### src/rtl/alu_pkg.sv
// Shared types for the ALU writeback stage: NZCV flag layout, buffered entry and buffer states.
package alu_pkg;

    localparam int WB_BITS      = 3;
    localparam int WB_ADDR_BITS = 4;

    localparam int FLAG_N = 3;
    localparam int FLAG_Z = 2;
    localparam int FLAG_C = 1;
    localparam int FLAG_V = 0;

    typedef struct packed {
        logic n;
        logic z;
        logic c;
        logic v;
    } flags_t;

    typedef struct packed {
        logic [WB_BITS-1:0]      result;
        flags_t                  flags;
        logic [WB_ADDR_BITS-1:0] rd;
        logic                    wr_en;
        logic                    set_flags;
    } wb_entry_t;

    // Encoding equals the number of entries held.
    typedef enum logic [1:0] {
        ST_EMPTY = 2'd0,
        ST_ONE   = 2'd1,
        ST_FULL  = 2'd2
    } wb_state_t;

    function automatic flags_t to_flags(input logic [3:0] raw);
        flags_t f;
        f.n = raw[FLAG_N];
        f.z = raw[FLAG_Z];
        f.c = raw[FLAG_C];
        f.v = raw[FLAG_V];
        return f;
    endfunction

endpackage

### src/rtl/alu_writeback_stage_if.sv
// ALU-side and register-file-side handshake bundle of the writeback stage.
// retire_count_o exists only when WB_RETIRE_COUNT_EN is defined.
interface alu_writeback_stage_if #(
    parameter int BITS      = 3,
    parameter int ADDR_BITS = 4
);
    logic                 valid_i;
    logic                 ready_o;
    logic [BITS-1:0]      result_i;
    logic [3:0]           flags_i;
    logic [ADDR_BITS-1:0] rd_i;
    logic                 wr_en_i;
    logic                 set_flags_i;

    logic                 valid_o;
    logic                 ready_i;
    logic [BITS-1:0]      wb_data_o;
    logic [ADDR_BITS-1:0] wb_addr_o;
    logic                 wb_we_o;
    logic [3:0]           flags_o;
`ifdef WB_RETIRE_COUNT_EN
    logic [15:0]          retire_count_o;
`endif

    modport slave (
        input  valid_i, result_i, flags_i, rd_i, wr_en_i, set_flags_i, ready_i,
        output ready_o, valid_o, wb_data_o, wb_addr_o, wb_we_o, flags_o
`ifdef WB_RETIRE_COUNT_EN
        , output retire_count_o
`endif
    );

    modport master (
        output valid_i, result_i, flags_i, rd_i, wr_en_i, set_flags_i, ready_i,
        input  ready_o, valid_o, wb_data_o, wb_addr_o, wb_we_o, flags_o
`ifdef WB_RETIRE_COUNT_EN
        , input retire_count_o
`endif
    );

endinterface

### src/rtl/wb_skid_buffer.sv
// Two-entry FIFO of writeback entries; the state register doubles as the occupancy count,
// so ready/valid decode only from registered state.
module wb_skid_buffer
    import alu_pkg::*;
(
    input  logic      clk_i,
    input  logic      rst_n_i,
    input  logic      push_valid_i,
    output logic      push_ready_o,
    input  wb_entry_t push_entry_i,
    output logic      pop_valid_o,
    input  logic      pop_ready_i,
    output wb_entry_t pop_entry_o
);

    wb_state_t r_state;
    wb_state_t w_state_nxt;
    wb_entry_t r_mem [2];
    logic      r_head;
    logic      r_tail;
    logic      w_push;
    logic      w_pop;

    assign push_ready_o = (r_state != ST_FULL);
    assign pop_valid_o  = (r_state != ST_EMPTY);
    assign w_push       = push_valid_i & push_ready_o;
    assign w_pop        = pop_valid_o & pop_ready_i;
    assign pop_entry_o  = r_mem[r_head];

    always_ff @(posedge clk_i or negedge rst_n_i) begin
        if (!rst_n_i) begin
            r_state <= ST_EMPTY;
        end else begin
            r_state <= w_state_nxt;
        end
    end

    always_comb begin
        w_state_nxt = r_state;
        case (r_state)
            ST_EMPTY: begin
                if (w_push) begin
                    w_state_nxt = ST_ONE;
                end else begin
                    w_state_nxt = ST_EMPTY;
                end
            end
            ST_ONE: begin
                if (w_push && !w_pop) begin
                    w_state_nxt = ST_FULL;
                end else if (w_pop && !w_push) begin
                    w_state_nxt = ST_EMPTY;
                end else begin
                    w_state_nxt = ST_ONE;
                end
            end
            ST_FULL: begin
                if (w_pop) begin
                    w_state_nxt = ST_ONE;
                end else begin
                    w_state_nxt = ST_FULL;
                end
            end
            default: w_state_nxt = ST_EMPTY;
        endcase
    end

    // Storage is cleared on reset so the head reads as zero until the first accept.
    always_ff @(posedge clk_i or negedge rst_n_i) begin
        if (!rst_n_i) begin
            r_mem[0] <= '0;
            r_mem[1] <= '0;
            r_head   <= 1'b0;
            r_tail   <= 1'b0;
        end else begin
            if (w_push) begin
                r_mem[r_tail] <= push_entry_i;
                r_tail        <= ~r_tail;
            end
            if (w_pop) begin
                r_head <= ~r_head;
            end
        end
    end

endmodule

### src/rtl/alu_writeback_stage.sv
// ALU writeback stage: skid-buffers ALU results and retires them to the register file and
// the architectural NZCV register. Define WB_RETIRE_COUNT_EN to add a 16-bit retire counter.
module alu_writeback_stage
    import alu_pkg::*;
#(
    parameter int BITS      = WB_BITS,
    parameter int ADDR_BITS = WB_ADDR_BITS
)
(
    input logic                  clk_i,
    input logic                  rst_n_i,
    alu_writeback_stage_if.slave bus
);

    wb_entry_t            w_in_entry;
    wb_entry_t            w_head;
    logic                 w_head_valid;
    logic                 w_ready;
    logic                 w_retire;
    logic [BITS-1:0]      w_head_data;
    logic [ADDR_BITS-1:0] w_head_addr;
    flags_t               r_flags;

    always_comb begin
        w_in_entry           = '0;
        w_in_entry.result    = bus.result_i;
        w_in_entry.flags     = to_flags(bus.flags_i);
        w_in_entry.rd        = bus.rd_i;
        w_in_entry.wr_en     = bus.wr_en_i;
        w_in_entry.set_flags = bus.set_flags_i;
    end

    wb_skid_buffer u_skid (
        .clk_i        (clk_i),
        .rst_n_i      (rst_n_i),
        .push_valid_i (bus.valid_i),
        .push_ready_o (w_ready),
        .push_entry_i (w_in_entry),
        .pop_valid_o  (w_head_valid),
        .pop_ready_i  (bus.ready_i),
        .pop_entry_o  (w_head)
    );

    assign w_retire    = w_head_valid & bus.ready_i;
    assign w_head_data = w_head.result;
    assign w_head_addr = w_head.rd;

    assign bus.ready_o   = w_ready;
    assign bus.valid_o   = w_head_valid;
    assign bus.wb_data_o = w_head_data;
    assign bus.wb_addr_o = w_head_addr;
    assign bus.wb_we_o   = w_retire & w_head.wr_en;
    assign bus.flags_o   = r_flags;

    // Flags commit when the entry retires, never when it is accepted.
    always_ff @(posedge clk_i or negedge rst_n_i) begin
        if (!rst_n_i) begin
            r_flags <= '0;
        end else if (w_retire && w_head.set_flags) begin
            r_flags <= w_head.flags;
        end
    end

`ifdef WB_RETIRE_COUNT_EN
    logic [15:0] r_retire_count;

    always_ff @(posedge clk_i or negedge rst_n_i) begin
        if (!rst_n_i) begin
            r_retire_count <= 16'h0000;
        end else if (w_retire) begin
            r_retire_count <= r_retire_count + 16'd1;
        end
    end

    assign bus.retire_count_o = r_retire_count;
`endif

endmodule

### src/flat_wrapper.sv
// flat-port wrapper written by rule: the top's interface ports become plain ports
module alu_writeback_stage_flat import alu_pkg::*;
#(
    parameter int BITS      = WB_BITS,
    parameter int ADDR_BITS = WB_ADDR_BITS
)
  (clk_i, rst_n_i, bus_valid_i, bus_result_i, bus_flags_i, bus_rd_i, bus_wr_en_i, bus_set_flags_i, bus_ready_i, bus_ready_o, bus_valid_o, bus_wb_data_o, bus_wb_addr_o, bus_wb_we_o, bus_flags_o);
  alu_writeback_stage_if #(.BITS(BITS), .ADDR_BITS(ADDR_BITS)) bus_i ();
  input logic clk_i;
  input logic rst_n_i;
  input wire logic [$bits(bus_i.valid_i)-1:0] bus_valid_i;
  input wire logic [$bits(bus_i.result_i)-1:0] bus_result_i;
  input wire logic [$bits(bus_i.flags_i)-1:0] bus_flags_i;
  input wire logic [$bits(bus_i.rd_i)-1:0] bus_rd_i;
  input wire logic [$bits(bus_i.wr_en_i)-1:0] bus_wr_en_i;
  input wire logic [$bits(bus_i.set_flags_i)-1:0] bus_set_flags_i;
  input wire logic [$bits(bus_i.ready_i)-1:0] bus_ready_i;
  output wire logic [$bits(bus_i.ready_o)-1:0] bus_ready_o;
  output wire logic [$bits(bus_i.valid_o)-1:0] bus_valid_o;
  output wire logic [$bits(bus_i.wb_data_o)-1:0] bus_wb_data_o;
  output wire logic [$bits(bus_i.wb_addr_o)-1:0] bus_wb_addr_o;
  output wire logic [$bits(bus_i.wb_we_o)-1:0] bus_wb_we_o;
  output wire logic [$bits(bus_i.flags_o)-1:0] bus_flags_o;
  assign bus_i.valid_i = bus_valid_i;
  assign bus_i.result_i = bus_result_i;
  assign bus_i.flags_i = bus_flags_i;
  assign bus_i.rd_i = bus_rd_i;
  assign bus_i.wr_en_i = bus_wr_en_i;
  assign bus_i.set_flags_i = bus_set_flags_i;
  assign bus_i.ready_i = bus_ready_i;
  assign bus_ready_o = bus_i.ready_o;
  assign bus_valid_o = bus_i.valid_o;
  assign bus_wb_data_o = bus_i.wb_data_o;
  assign bus_wb_addr_o = bus_i.wb_addr_o;
  assign bus_wb_we_o = bus_i.wb_we_o;
  assign bus_flags_o = bus_i.flags_o;
  alu_writeback_stage #(.BITS(BITS), .ADDR_BITS(ADDR_BITS)) u_core (.clk_i(clk_i), .rst_n_i(rst_n_i), .bus(bus_i));
endmodule
### config.mk
export PLATFORM = ihp-sg13g2
export DESIGN_NAME = alu_writeback_stage_flat
export DESIGN_NICKNAME = d
export VERILOG_FILES = /design/src/rtl/alu_pkg.sv /design/src/rtl/alu_writeback_stage_if.sv /design/src/rtl/wb_skid_buffer.sv /design/src/rtl/alu_writeback_stage.sv /design/src/flat_wrapper.sv
export SDC_FILE = /design/constraint.sdc
export NUM_CORES = 1
export LEC_CHECK = 0
export BUFFER_PORTS_ARGS = -buffer_cell sg13g2_buf_2
export CORE_MARGIN = 22
export CORE_UTILIZATION = 43
export CTS_BUF_LIST = sg13g2_buf_4 sg13g2_buf_8
export DETAILED_ROUTE_END_ITERATION = 7
export GPL_TIMING_DRIVEN = 0
export HOLD_SLACK_MARGIN = 0.15
export PLACE_DENSITY = 0.66
export SETUP_SLACK_MARGIN = 0.2
export SLEW_MARGIN = 20
export SYNTH_ARGS = -nofsm -noshare
export SYNTH_HDL_FRONTEND = slang
export SYNTH_SLANG_ARGS = --single-unit
### constraint.sdc
create_clock -name clk_i -period 1.7 [get_ports clk_i]
set_input_delay 0.255 -clock clk_i [delete_from_list [all_inputs] [get_ports clk_i]]
set_output_delay 0.255 -clock clk_i [all_outputs]
set_load 0.05 [all_outputs]
==> impl_metrics.json, run 1 <==
{
  "wl_metal3_mm": 1.89,
  "cp.arrival_ns": 1.15,
  "avgSynthCellArea_sq_um": 25.1,
  "hp-class": "in -> reg",
  "cts_buffers": 9,
  "wirelength_mm": 4.58,
  "netlist_area_sq_um": 2790,
  "clockBufferDepth": 2,
  "grt_util_metal2_pct": 11.5,
  "cts_root_buf": "buf_4",
  "num_rows": 21,
  "pwr-share-clk_pct": 13.3,
  "netlist_top_cells_area": "dfrbpq_1 (60%), mux2_1 (24%), mux2_2 (3.6%), buf_1 (2.1%), buf_8 (1.7%)",
  "die_area_sq_um": 15500,
  "initial_core_util_pct": 43.9,
  "worst_pin_slew_ns": 0.287,
  "final_cells": 164,
  "maxSlewHeadroom_pct": 88.5,
  "syn_nets": 128,
  "core-area_sq_um": 6360,
  "vias": 958,
  "synthCells": 111,
  "fin_crit_sh_pct": 82.7,
  "leakage_nw": 212,
  "grt_usage_pct": 4.22,
  "rsz0062_at_grt": "no",
  "drc": 0,
  "fillers": 362,
  "slowest_stage": "dfrbpq_1",
  "setup-tns-final_ns": 0,
  "place_inst": 149,
  "drtIter0Drc": 37,
  "grt_max_degree": 9,
  "ir_drop_mv": 4.60,
  "antenna_found_initial": 0,
  "post_drt_wl_per_cell_microns": 27.9,
  "area_growth_pct": 17.9,
  "grt_pass1_wl_mm": 6.90,
  "wl_metal2_mm": 2.65,
  "synth_most_common_cell": "mux2_1",
  "io_buffers": 30,
  "grt.busiest_layer": "Metal2",
  "drive_gt1_share_pct": 32.3,
  "die_h_microns": 125,
  "design.final.nets": 177,
  "path_max_fanout": 8,
  "h-tree-depth": 3,
  "comb_power_share_pct": 33.2,
  "path_clk_slew_ns": 0.04,
  "synth-seq-cells": 34,
  "n_antenna_cell": 0,
  "setup_viol": 0,
  "swShare_pct": 26.6,
  "firstDrtPassIters": 4,
  "use_metal4_pct": 0,
  "yosys-top-cells-count": "mux2_1 (37), dfrbpq_1 (34), buf_1 (8), mux2_2 (5)",
  "fmax_ghz": 0.711,
  "maxCapViolations": 0,
  "cp.required_ns": 1.44,
  "vias_per_cell": 5.84,
  "synth_top_area_share_pct": 59.7,
  "whs_ns": 0.197,
  "clock_skew_ns": 0.00409,
  "multi_input_area_sq_um": 978,
  "crit_path_end_kind": "output pin",
  "crit_type": "reg -> out",
  "clock_sinks": 34,
  "boundaryPins": 31,
  "metal4_length_microns": 29,
  "taps": 0,
  "seq_power_share_pct": 53.5,
  "yosysTopAreaCell": "dfrbpq_1",
  "outcome": "completed",
  "cts_tree": "done",
  "worst-path-buf-inv": 5,
  "overflow": 0,
  "ys.flop_type": "dfrbpq_1",
  "path_cells": "buf_4 > buf_1 > buf_4 > mux2_1 > buf_1 > buf_2",
  "fin_crit_ns": 1.41,
  "dpl.hpwl_mm": 3.49,
  "critPathLaunchType": "register",
  "cp_slowest_stage_delay_ns": 0.18,
  "power.switching_uw": 788,
  "dieWidth_microns": 125,
  "seq_area_sq_um": 1670,
  "hold_viol": 0,
  "gp_congestion": 0.486,
  "maxSlewViolCount": 0,
  "grt_pass1_vias": 1057,
  "antenna_left": 0,
  "reg2reg_slack_ns": 0.40,
  "powerDensity_nw_per_um2": 900,
  "drv_fanout": 0,
  "insertion_delay_ns": 0.22,
  "internal_power_mw": 2.17,
  "yosys_warnings": 1,
  "ys_types": 20,
  "yosysSeqAreaShare_pct": 59.7,
  "gr-usage-metal3_pct": 6.05,
  "crit_family": "buffers and inverters"
}
## final cells by class
cell class	instances	share of cell area, %
timing repair buffer	38	10.3
sequential	34	50.6
multi-input combinational	63	29.7
clock inverter	6	0.992
buffer	12	4.08
inverter	2	0.386
clock buffer	9	3.97
## path summary, 6_finish.rpt
check,from,to,cells past startpoint
min reg2reg,u_core.bus.flags_o[1],u_core.bus.flags_o[1],1
min,bus_ready_i,u_core.u_skid.r_state[1],2
max in group asynchronous,rst_n_i,u_core.u_skid.r_mem[14],4
max,u_core.u_skid.r_head,bus_wb_data_o[0],6
max reg2reg,u_core.u_skid.r_state[1],u_core.u_skid.r_mem[14],5
min in group asynchronous,rst_n_i,u_core.u_skid.r_mem[9],2
## cell usage in the layout, fill, tap and decap left out, types with 3 or more instances in the layout
| cell | count |
|---|---|
| o21ai_1 | 3 |
| mux2_2 | 5 |
| buf_1 | 15 |
| mux2_1 | 37 |
| inv_1 | 7 |
| a21oi_1 | 4 |
| buf_2 | 30 |
| nand2b_1 | 4 |
| buf_4 | 12 |
| dfrbpq_1 | 34 |
## metrics by stage
stage                     total power, mW  cell area, sq um  utilization (%)  worst slack, ns
after floorplan                      2.33              2790                -            0.569
after global placement               2.55              3060             48.1            0.491
after detailed placement             2.59              3120             49.0            0.309
after CTS                            2.98              3290             51.6            0.245
after global routing                 3.09              3290             51.7            0.205
final                                2.96              3290             51.7            0.294
## sequential cells by signal (all words and copies together) (netlist names)
signal,cells
u_core.u_skid.r_mem,26
u_core.bus.flags_o,4
u_core.u_skid.r_state,2
u_core.u_skid.r_head,1
u_core.u_skid.r_tail,1
## layer usage
metal | part of all wire, % | vias up
Metal1 | - | 509
Metal2 | 58 | 437
Metal3 | 41 | 12
Metal4 | 0.63 | 0
Metal5 | 0 | -
## repair_timing
| item | 4_1_cts | 5_1_grt |
|---|---|---|
| setup buffers | 0 | 0 |
| endpoints found under the setup margin | 5 | 5 |
| hold buffers | 0 | 0 |
| resized for setup | 1 | 1 |
## cells by family (layout without fill, tap and decap cells)
group / after synthesis / in the layout / synth area share [%]
compound gates: 7 / 7 / 2.28
xor+xnor: 1 / 1 / 0.520
simple gates: 13 / 13 / 4.62
flops: 34 / 34 / 59.7
buf+inv: 14 / 67 / 5.27
mux: 42 / 42 / 27.6
## power groups by stage
stage	Sequential [mW]	Combinational (mW)	Clock, mW
global placement	1.59	0.963	0
detailed placement	1.60	0.987	0
global route	1.61	1.05	0.433
finish	1.59	0.984	0.393
CTS	1.59	0.995	0.399
floorplan	1.64	0.682	0
Power figures use the tool's default switching activity.
==> run 2: changes to the inputs <==
--- a/config.mk
+++ b/config.mk
@@ -5,6 +5,7 @@
 export SDC_FILE = /design/constraint.sdc
 export NUM_CORES = 1
 export LEC_CHECK = 0
+export ABC_AREA = 1
 export BUFFER_PORTS_ARGS = -buffer_cell sg13g2_buf_2
 export CORE_MARGIN = 22
 export CORE_UTILIZATION = 43
@@ -12,7 +13,6 @@
 export DETAILED_ROUTE_END_ITERATION = 7
 export GPL_TIMING_DRIVEN = 0
 export HOLD_SLACK_MARGIN = 0.15
-export PLACE_DENSITY = 0.66
 export SETUP_SLACK_MARGIN = 0.2
 export SLEW_MARGIN = 20
 export SYNTH_ARGS = -nofsm -noshare
==> constraint.sdc (replaced) <==
create_clock -name clk_i -period 1.4 [get_ports clk_i]
set_input_delay 0.21 -clock clk_i [delete_from_list [all_inputs] [get_ports clk_i]]
set_output_delay 0.21 -clock clk_i [all_outputs]
set_load 0.05 [all_outputs]
==> impl_metrics.json, run 2 <==
{
  "outcome": "completed",
  "crit_type": "reg -> out",
  "wl_metal2_mm": 2.88,
  "maxSlewHeadroom_pct": 89.7,
  "rsz0062_at_grt": "no",
  "ys_types": 20,
  "synth_most_common_cell": "nand2_1",
  "yosysTopAreaCell": "dfrbpq_1",
  "wirelength_mm": 5.33,
  "h-tree-depth": 3,
  "boundaryPins": 31,
  "avgSynthCellArea_sq_um": 16.5,
  "insertion_delay_ns": 0.22,
  "metal4_length_microns": 47,
  "synthXorXnorAreaFrac_pct": 0.957,
  "clock_sinks": 34,
  "setup_viol": 0,
  "hp-class": "in -> reg",
  "synth_compound_area_share_pct": 0.299,
  "fin_crit_sh_pct": 81.7,
  "drv_fanout": 0,
  "synth_comb_area_leader": "simple AND/OR/NAND/NOR gates",
  "synthCells": 184,
  "firstDrtPassIters": 4,
  "drtIter0Drc": 53,
  "vias": 1266,
  "drive_gt1_share_pct": 32.8,
  "grt_pass1_vias": 1379,
  "core-area_sq_um": 6950,
  "io_buffers": 30,
  "synth.mux.area_fraction_pct": 4.19,
  "maxCapViolations": 0,
  "finalPower_mw": 4.15,
  "grt_max_degree": 9,
  "n_antenna_cell": 0,
  "clockBufferDepth": 2,
  "fin_area_sq_um": 3820,
  "setup-tns-final_ns": 0,
  "largest-register": "u_core.u_skid.r_mem",
  "path_max_fanout": 8,
  "whs_ns": 0.165,
  "clock_skew_ns": 0.00383,
  "placed_area_sq_um": 3380,
  "antenna_left": 0,
  "cts_tree": "done",
  "grt_usage_pct": 4.94,
  "yosys-top-cells-count": "nand2_1 (76), dfrbpq_1 (34), nand2_2 (31), buf_1 (8), mux2_1 (7)",
  "vias_per_cell": 5.00,
  "overflow": 0,
  "netlist_top_cells_area": "dfrbpq_1 (55%), nand2_1 (18%), nand2_2 (11%), mux2_1 (4.2%), buf_1 (1.9%)",
  "fin_crit_ns": 1.14,
  "yosys_warnings": 1,
  "syn_nets": 201,
  "final_cell_mix": "nand2_1 (76), dfrbpq_1 (33), nand2_2 (31)",
  "synthSimpleGateAreaFrac_pct": 34.0,
  "die_area_sq_um": 16400,
  "layout_commonest_cell": "nand2_1",
  "internal_power_mw": 2.88,
  "post_drt_wl_per_cell_microns": 21.1,
  "maxSlewViolCount": 0,
  "path_clk_slew_ns": 0.04,
  "synth_top_area_share_pct": 54.9,
  "comb_power_share_pct": 38.1,
  "final_core_util_pct": 55.1,
  "dpl.hpwl_mm": 3.99,
  "seq_power_share_pct": 50.4,
  "fmax_ghz": 0.874,
  "powerDensity_nw_per_um2": 1090,
  "gp_congestion": 0.488,
  "dieWidth_microns": 128,
  "area_growth_pct": 26.1,
  "yosysSeqAreaShare_pct": 54.9,
  "initial_core_util_pct": 43.7,
  "cp.required_ns": 1.19,
  "cts_buffers": 9,
  "wl_metal3_mm": 2.41,
  "drc": 0,
  "design.final.nets": 266,
  "ys.flop_type": "dfrbpq_1",
  "crit_path_end_kind": "output pin",
  "pwr-share-clk_pct": 11.6,
  "swShare_pct": 30.7,
  "cp.arrival_ns": 0.93,
  "grt_pass1_wl_mm": 8.45,
  "leakage_nw": 217,
  "synth-seq-cells": 34,
  "netlist_area_sq_um": 3030,
  "die_h_microns": 128,
  "power.switching_mw": 1.28,
  "ir_drop_mv": 6.43,
  "worst_pin_slew_ns": 0.257,
  "cts_root_buf": "buf_4",
  "critPathLaunchType": "register",
  "num_rows": 22,
  "taps": 0,
  "hold_viol": 0,
  "antenna_found_initial": 0,
  "largest_reg_flops": 26
}
==> run 2: power groups by stage <==
stage               registers [mW]  clock network, mW  logic [mW]
finish                        2.09              0.481        1.58
global route                  2.12              0.550        1.73
CTS                           2.09              0.501        1.58
detailed placement            2.11                  0        1.44
global placement              2.10                  0        1.40
floorplan                     2.14                  0        1.01
==> run 2: worst max-delay path, stage by stage, from the launching register on <==
cell and delay (ns):
dfrbpq_2 0.19, buf_4 0.10, buf_8 0.09, mux2_1 0.16, buf_1 0.07, buf_4 0.10
==> run 2: cell families (layout without fill, tap and decap cells) <==
| logic type | after synthesis | count (layout) |
|---|---|---|
| DFF | 34 | 34 |
| xor gates and xnor gates | 2 | 2 |
| and+or+nand+nor | 122 | 122 |
| muxes | 7 | 7 |
| AOI/OAI and AO/OA | 1 | 1 |
| buffers and inverters | 18 | 87 |
==> run 2: worst paths after layout <==
kind | from | depth (start not counted) | slack, ns | endpoint
hold / removal | bus_flags_i[0] | 3 | 0.16 | u_core.u_skid.r_mem[19]
setup reg to reg | u_core.u_skid.r_state[0] | 8 | 0.31 | u_core.u_skid.r_mem[15]
setup / recovery | u_core.u_skid.r_head | 5 | 0.26 | bus_wb_addr_o[0]
hold reg to reg | u_core.bus.flags_o[2] | 2 | 0.28 | u_core.bus.flags_o[2]
min in group asynchronous | rst_n_i | 2 | 0.34 | u_core.u_skid.r_mem[25]
max in group asynchronous | rst_n_i | 4 | 0.48 | u_core.bus.flags_o[0]
==> run 2: what timing repair did <==
item,CTS,global route
hold buffers,11,1
setup endpoints to repair,16,1
pin swaps,1,0
endpoints found under the hold margin,13,2
resized for setup,13,2
setup buffers,2,0
==> run 2: area by class of cell <==
cell class	instances	area (sq um)
Fill cell	407	3120
Sequential cell	34	1670
Multi-Input combinational cell	132	1200
Timing Repair Buffer	54	615
Buffer	13	145
Clock buffer	9	131
Inverter	5	34.5
Clock inverter	6	32.7
==> run 2: per-layer routing <==
metal,up-vias,track usage (%),share of wire (%)
Metal1,721,-,-
Metal2,535,12.1,54
Metal3,10,8.19,45
Metal4,0,0,0.88
Metal5,-,0,0
==> run 2: stage by stage <==
step,std cells,setup WS (ns)
2_1_floorplan,184,0.410
3_3_place_gp,214,0.341
3_5_place_dp,224,0.197
4_1_cts,252,0.245
5_1_grt,253,0.201
6_report,253,0.256
==> run 3: changes to the inputs <==
--- a/config.mk
+++ b/config.mk
@@ -13,6 +13,7 @@
 export DETAILED_ROUTE_END_ITERATION = 7
 export GPL_TIMING_DRIVEN = 0
 export HOLD_SLACK_MARGIN = 0.15
+export PLACE_DENSITY = 0.68
 export SETUP_SLACK_MARGIN = 0.2
 export SLEW_MARGIN = 20
 export SYNTH_ARGS = -nofsm -noshare
==> constraint.sdc (replaced) <==
create_clock -name clk_i -period 0.9 [get_ports clk_i]
set_input_delay 0.135 -clock clk_i [delete_from_list [all_inputs] [get_ports clk_i]]
set_output_delay 0.135 -clock clk_i [all_outputs]
set_load 0.05 [all_outputs]
==> impl_metrics.json, run 3 (synthesis results as in run 2) <==
{
  "outcome": "finished, violations left",
  "violations": "negative setup slack",
  "vias_per_cell": 5.24,
  "die_area_sq_um": 16400,
  "wirelength_mm": 6.36,
  "grt_max_degree": 9,
  "clock_sinks": 34,
  "cts_root_buf": "buf_4",
  "grt_usage_pct": 5.60,
  "crit_family": "buffers and inverters",
  "clockBufferDepth": 2,
  "final_core_util_pct": 70.6,
  "design.final.nets": 287,
  "reg2reg_slack_ns": -0.06,
  "worstSetupEndpoint": "bus_wb_addr_o[2]",
  "seq_area_sq_um": 1670,
  "largest-register": "u_core.u_skid.r_mem",
  "fin_crit_ns": 1.05,
  "slowest_stage": "dfrbpq_2",
  "dpl.hpwl_mm": 4.10,
  "multi_input_area_sq_um": 1360,
  "post_drt_wl_per_cell_microns": 23.2,
  "swShare_pct": 29.5,
  "use_metal4_pct": 0,
  "firstDrtPassIters": 4,
  "insertion_delay_ns": 0.22,
  "leakage_nw": 187,
  "gr-usage-metal3_pct": 8.17,
  "cp.depth": 5,
  "worst_pin_slew_ns": 0.240,
  "crit_type": "reg -> out",
  "path_cells": "buf_8 > buf_16 > mux2_1 > buf_8 > buf_16",
  "whs_ns": 0.195,
  "largest_reg_flops": 26,
  "crit_path_end_kind": "output pin",
  "place_inst": 224,
  "ir_drop_mv": 17.6,
  "fin_crit_sh_pct": 117,
  "drtIter0Drc": 50,
  "antenna_found_initial": 0,
  "io_buffers": 30,
  "r2r_cells": 10,
  "fillers": 296,
  "dieWidth_microns": 128,
  "fin_ws_ns": -0.149,
  "num_rows": 22,
  "layout_commonest_cell": "nand2_2",
  "r2r_end": "u_core.u_skid.r_mem[8]",
  "path_clk_slew_ns": 0.04,
  "cp_slowest_stage_delay_ns": 0.20,
  "n_antenna_cell": 0,
  "core-area_sq_um": 6950,
  "boundaryPins": 31,
  "grt_util_metal2_pct": 15.2,
  "cts_tree": "done",
  "crit_path_start": "u_core.u_skid.r_head",
  "grt_pass1_vias": 1479,
  "drive_gt1_share_pct": 58.4,
  "initial_core_util_pct": 43.7,
  "drv_fanout": 0,
  "grt_pass1_wl_mm": 9.69,
  "power.switching_mw": 2.44,
  "h-tree-depth": 3,
  "grt.busiest_layer": "Metal2",
  "die_h_microns": 128,
  "powerDensity_nw_per_um2": 1690,
  "maxSlewHeadroom_pct": 90.4,
  "worst-path-buf-inv": 4,
  "r2r_start": "u_core.u_skid.r_state[0]",
  "maxSlewViolCount": 0,
  "cp.required_ns": 0.76,
  "internal_power_mw": 5.83,
  "hp-class": "in -> reg",
  "gp_congestion": 0.497,
  "antenna_left": 0,
  "hold_viol": 0,
  "overflow": 0,
  "critPathLaunchType": "register",
  "comb_power_share_pct": 50.3,
  "cp.arrival_ns": 0.91,
  "drc": 0,
  "final_cells": 274,
  "rsz0062_at_grt": "yes",
  "cts_buffers": 9,
  "setup_viol": 32,
  "final_cell_mix": "nand2_2 (72), nand2_1 (35), dfrbpq_1 (29)",
  "clock_skew_ns": 0.00410,
  "maxCapViolations": 0,
  "pwr-share-clk_pct": 9.3,
  "path_max_fanout": 8,
  "taps": 0,
  "seq_power_share_pct": 40.4,
  "area_growth_pct": 61.6,
  "vias": 1437,
  "fmax_ghz": 0.954
}
-- run 3: power by group through the flow --
stage	logic (mW)	registers (mW)	clock network (mW)
2_1_floorplan	1.83	3.38	0
3_3_place_gp	2.42	3.33	0
3_5_place_dp	2.49	3.35	0
4_1_cts	3.68	3.31	0.779
5_1_grt	4.38	3.39	0.849
6_report	4.16	3.34	0.768
-- run 3: how the worst min path moves through the flow --
| stage | start | endpoint | slack [ns] | depth (start not counted) |
|---|---|---|---|---|
| 2_1_floorplan | rst_n_i | u_core.bus.flags_o[0] | 0.23 | 0 |
| 4_1_cts | bus_ready_i | u_core.u_skid.r_state[1] | 0.18 | 4 |
| 3_5_place_dp | u_core.u_skid.r_mem[14] | u_core.u_skid.r_mem[14] | 0.28 | 2 |
| 5_1_grt | bus_ready_i | u_core.u_skid.r_state[1] | 0.19 | 4 |
| 3_3_place_gp | u_core.u_skid.r_mem[23] | u_core.u_skid.r_mem[23] | 0.27 | 2 |
| 6_report | bus_ready_i | u_core.u_skid.r_state[1] | 0.20 | 4 |
-- run 3: final cells by class --
class                           count  share of cell area, %
Clock inverter                      6                  0.666
Buffer                             13                   4.96
Sequential cell                    34                   34.2
Inverter                            5                  0.925
Clock buffer                        9                   2.66
Multi-Input combinational cell    132                   27.8
Timing Repair Buffer               75                   28.8
-- run 3: what timing repair did --
item | in CTS | in global routing
hold endpoints to repair | 26 | 0
gates resized for setup | 83 | 32
setup buffers | 17 | 5
setup endpoints to repair | 45 | 46
pin swaps | 16 | 6
hold buffers | 13 | 0
-- run 3: tightest hold or removal path, delay by kind of cell --
family / cells / cell delay (ns)
AND/OR/NAND/NOR: 2 / 0.17
buffers and inverters: 2 / 0.09
-- run 3: metal layers --
| metal | vias up | part of all wire (%) | wire length [microns] |
|---|---|---|---|
| Metal5 | - | 0 | 0 |
| Metal4 | 0 | 0.99 | 63 |
| Metal3 | 14 | 40 | 2550 |
| Metal2 | 654 | 59 | 3740 |
| Metal1 | 769 | - | - |
-- run 3: per-stage QoR --
step                setup WS, ns  TNS, ns  instance area, sq um  power [mW]
finish                    -0.149    -1.67                  4900        8.27
global route              -0.201    -3.71                  4900        8.63
CTS                       -0.156    -1.24                  4610        7.77
detailed placement        -0.312    -5.67                  3520        5.84
global placement         -0.0478   -0.460                  3450        5.76
floorplan                 0.0140        0                  3180        5.21
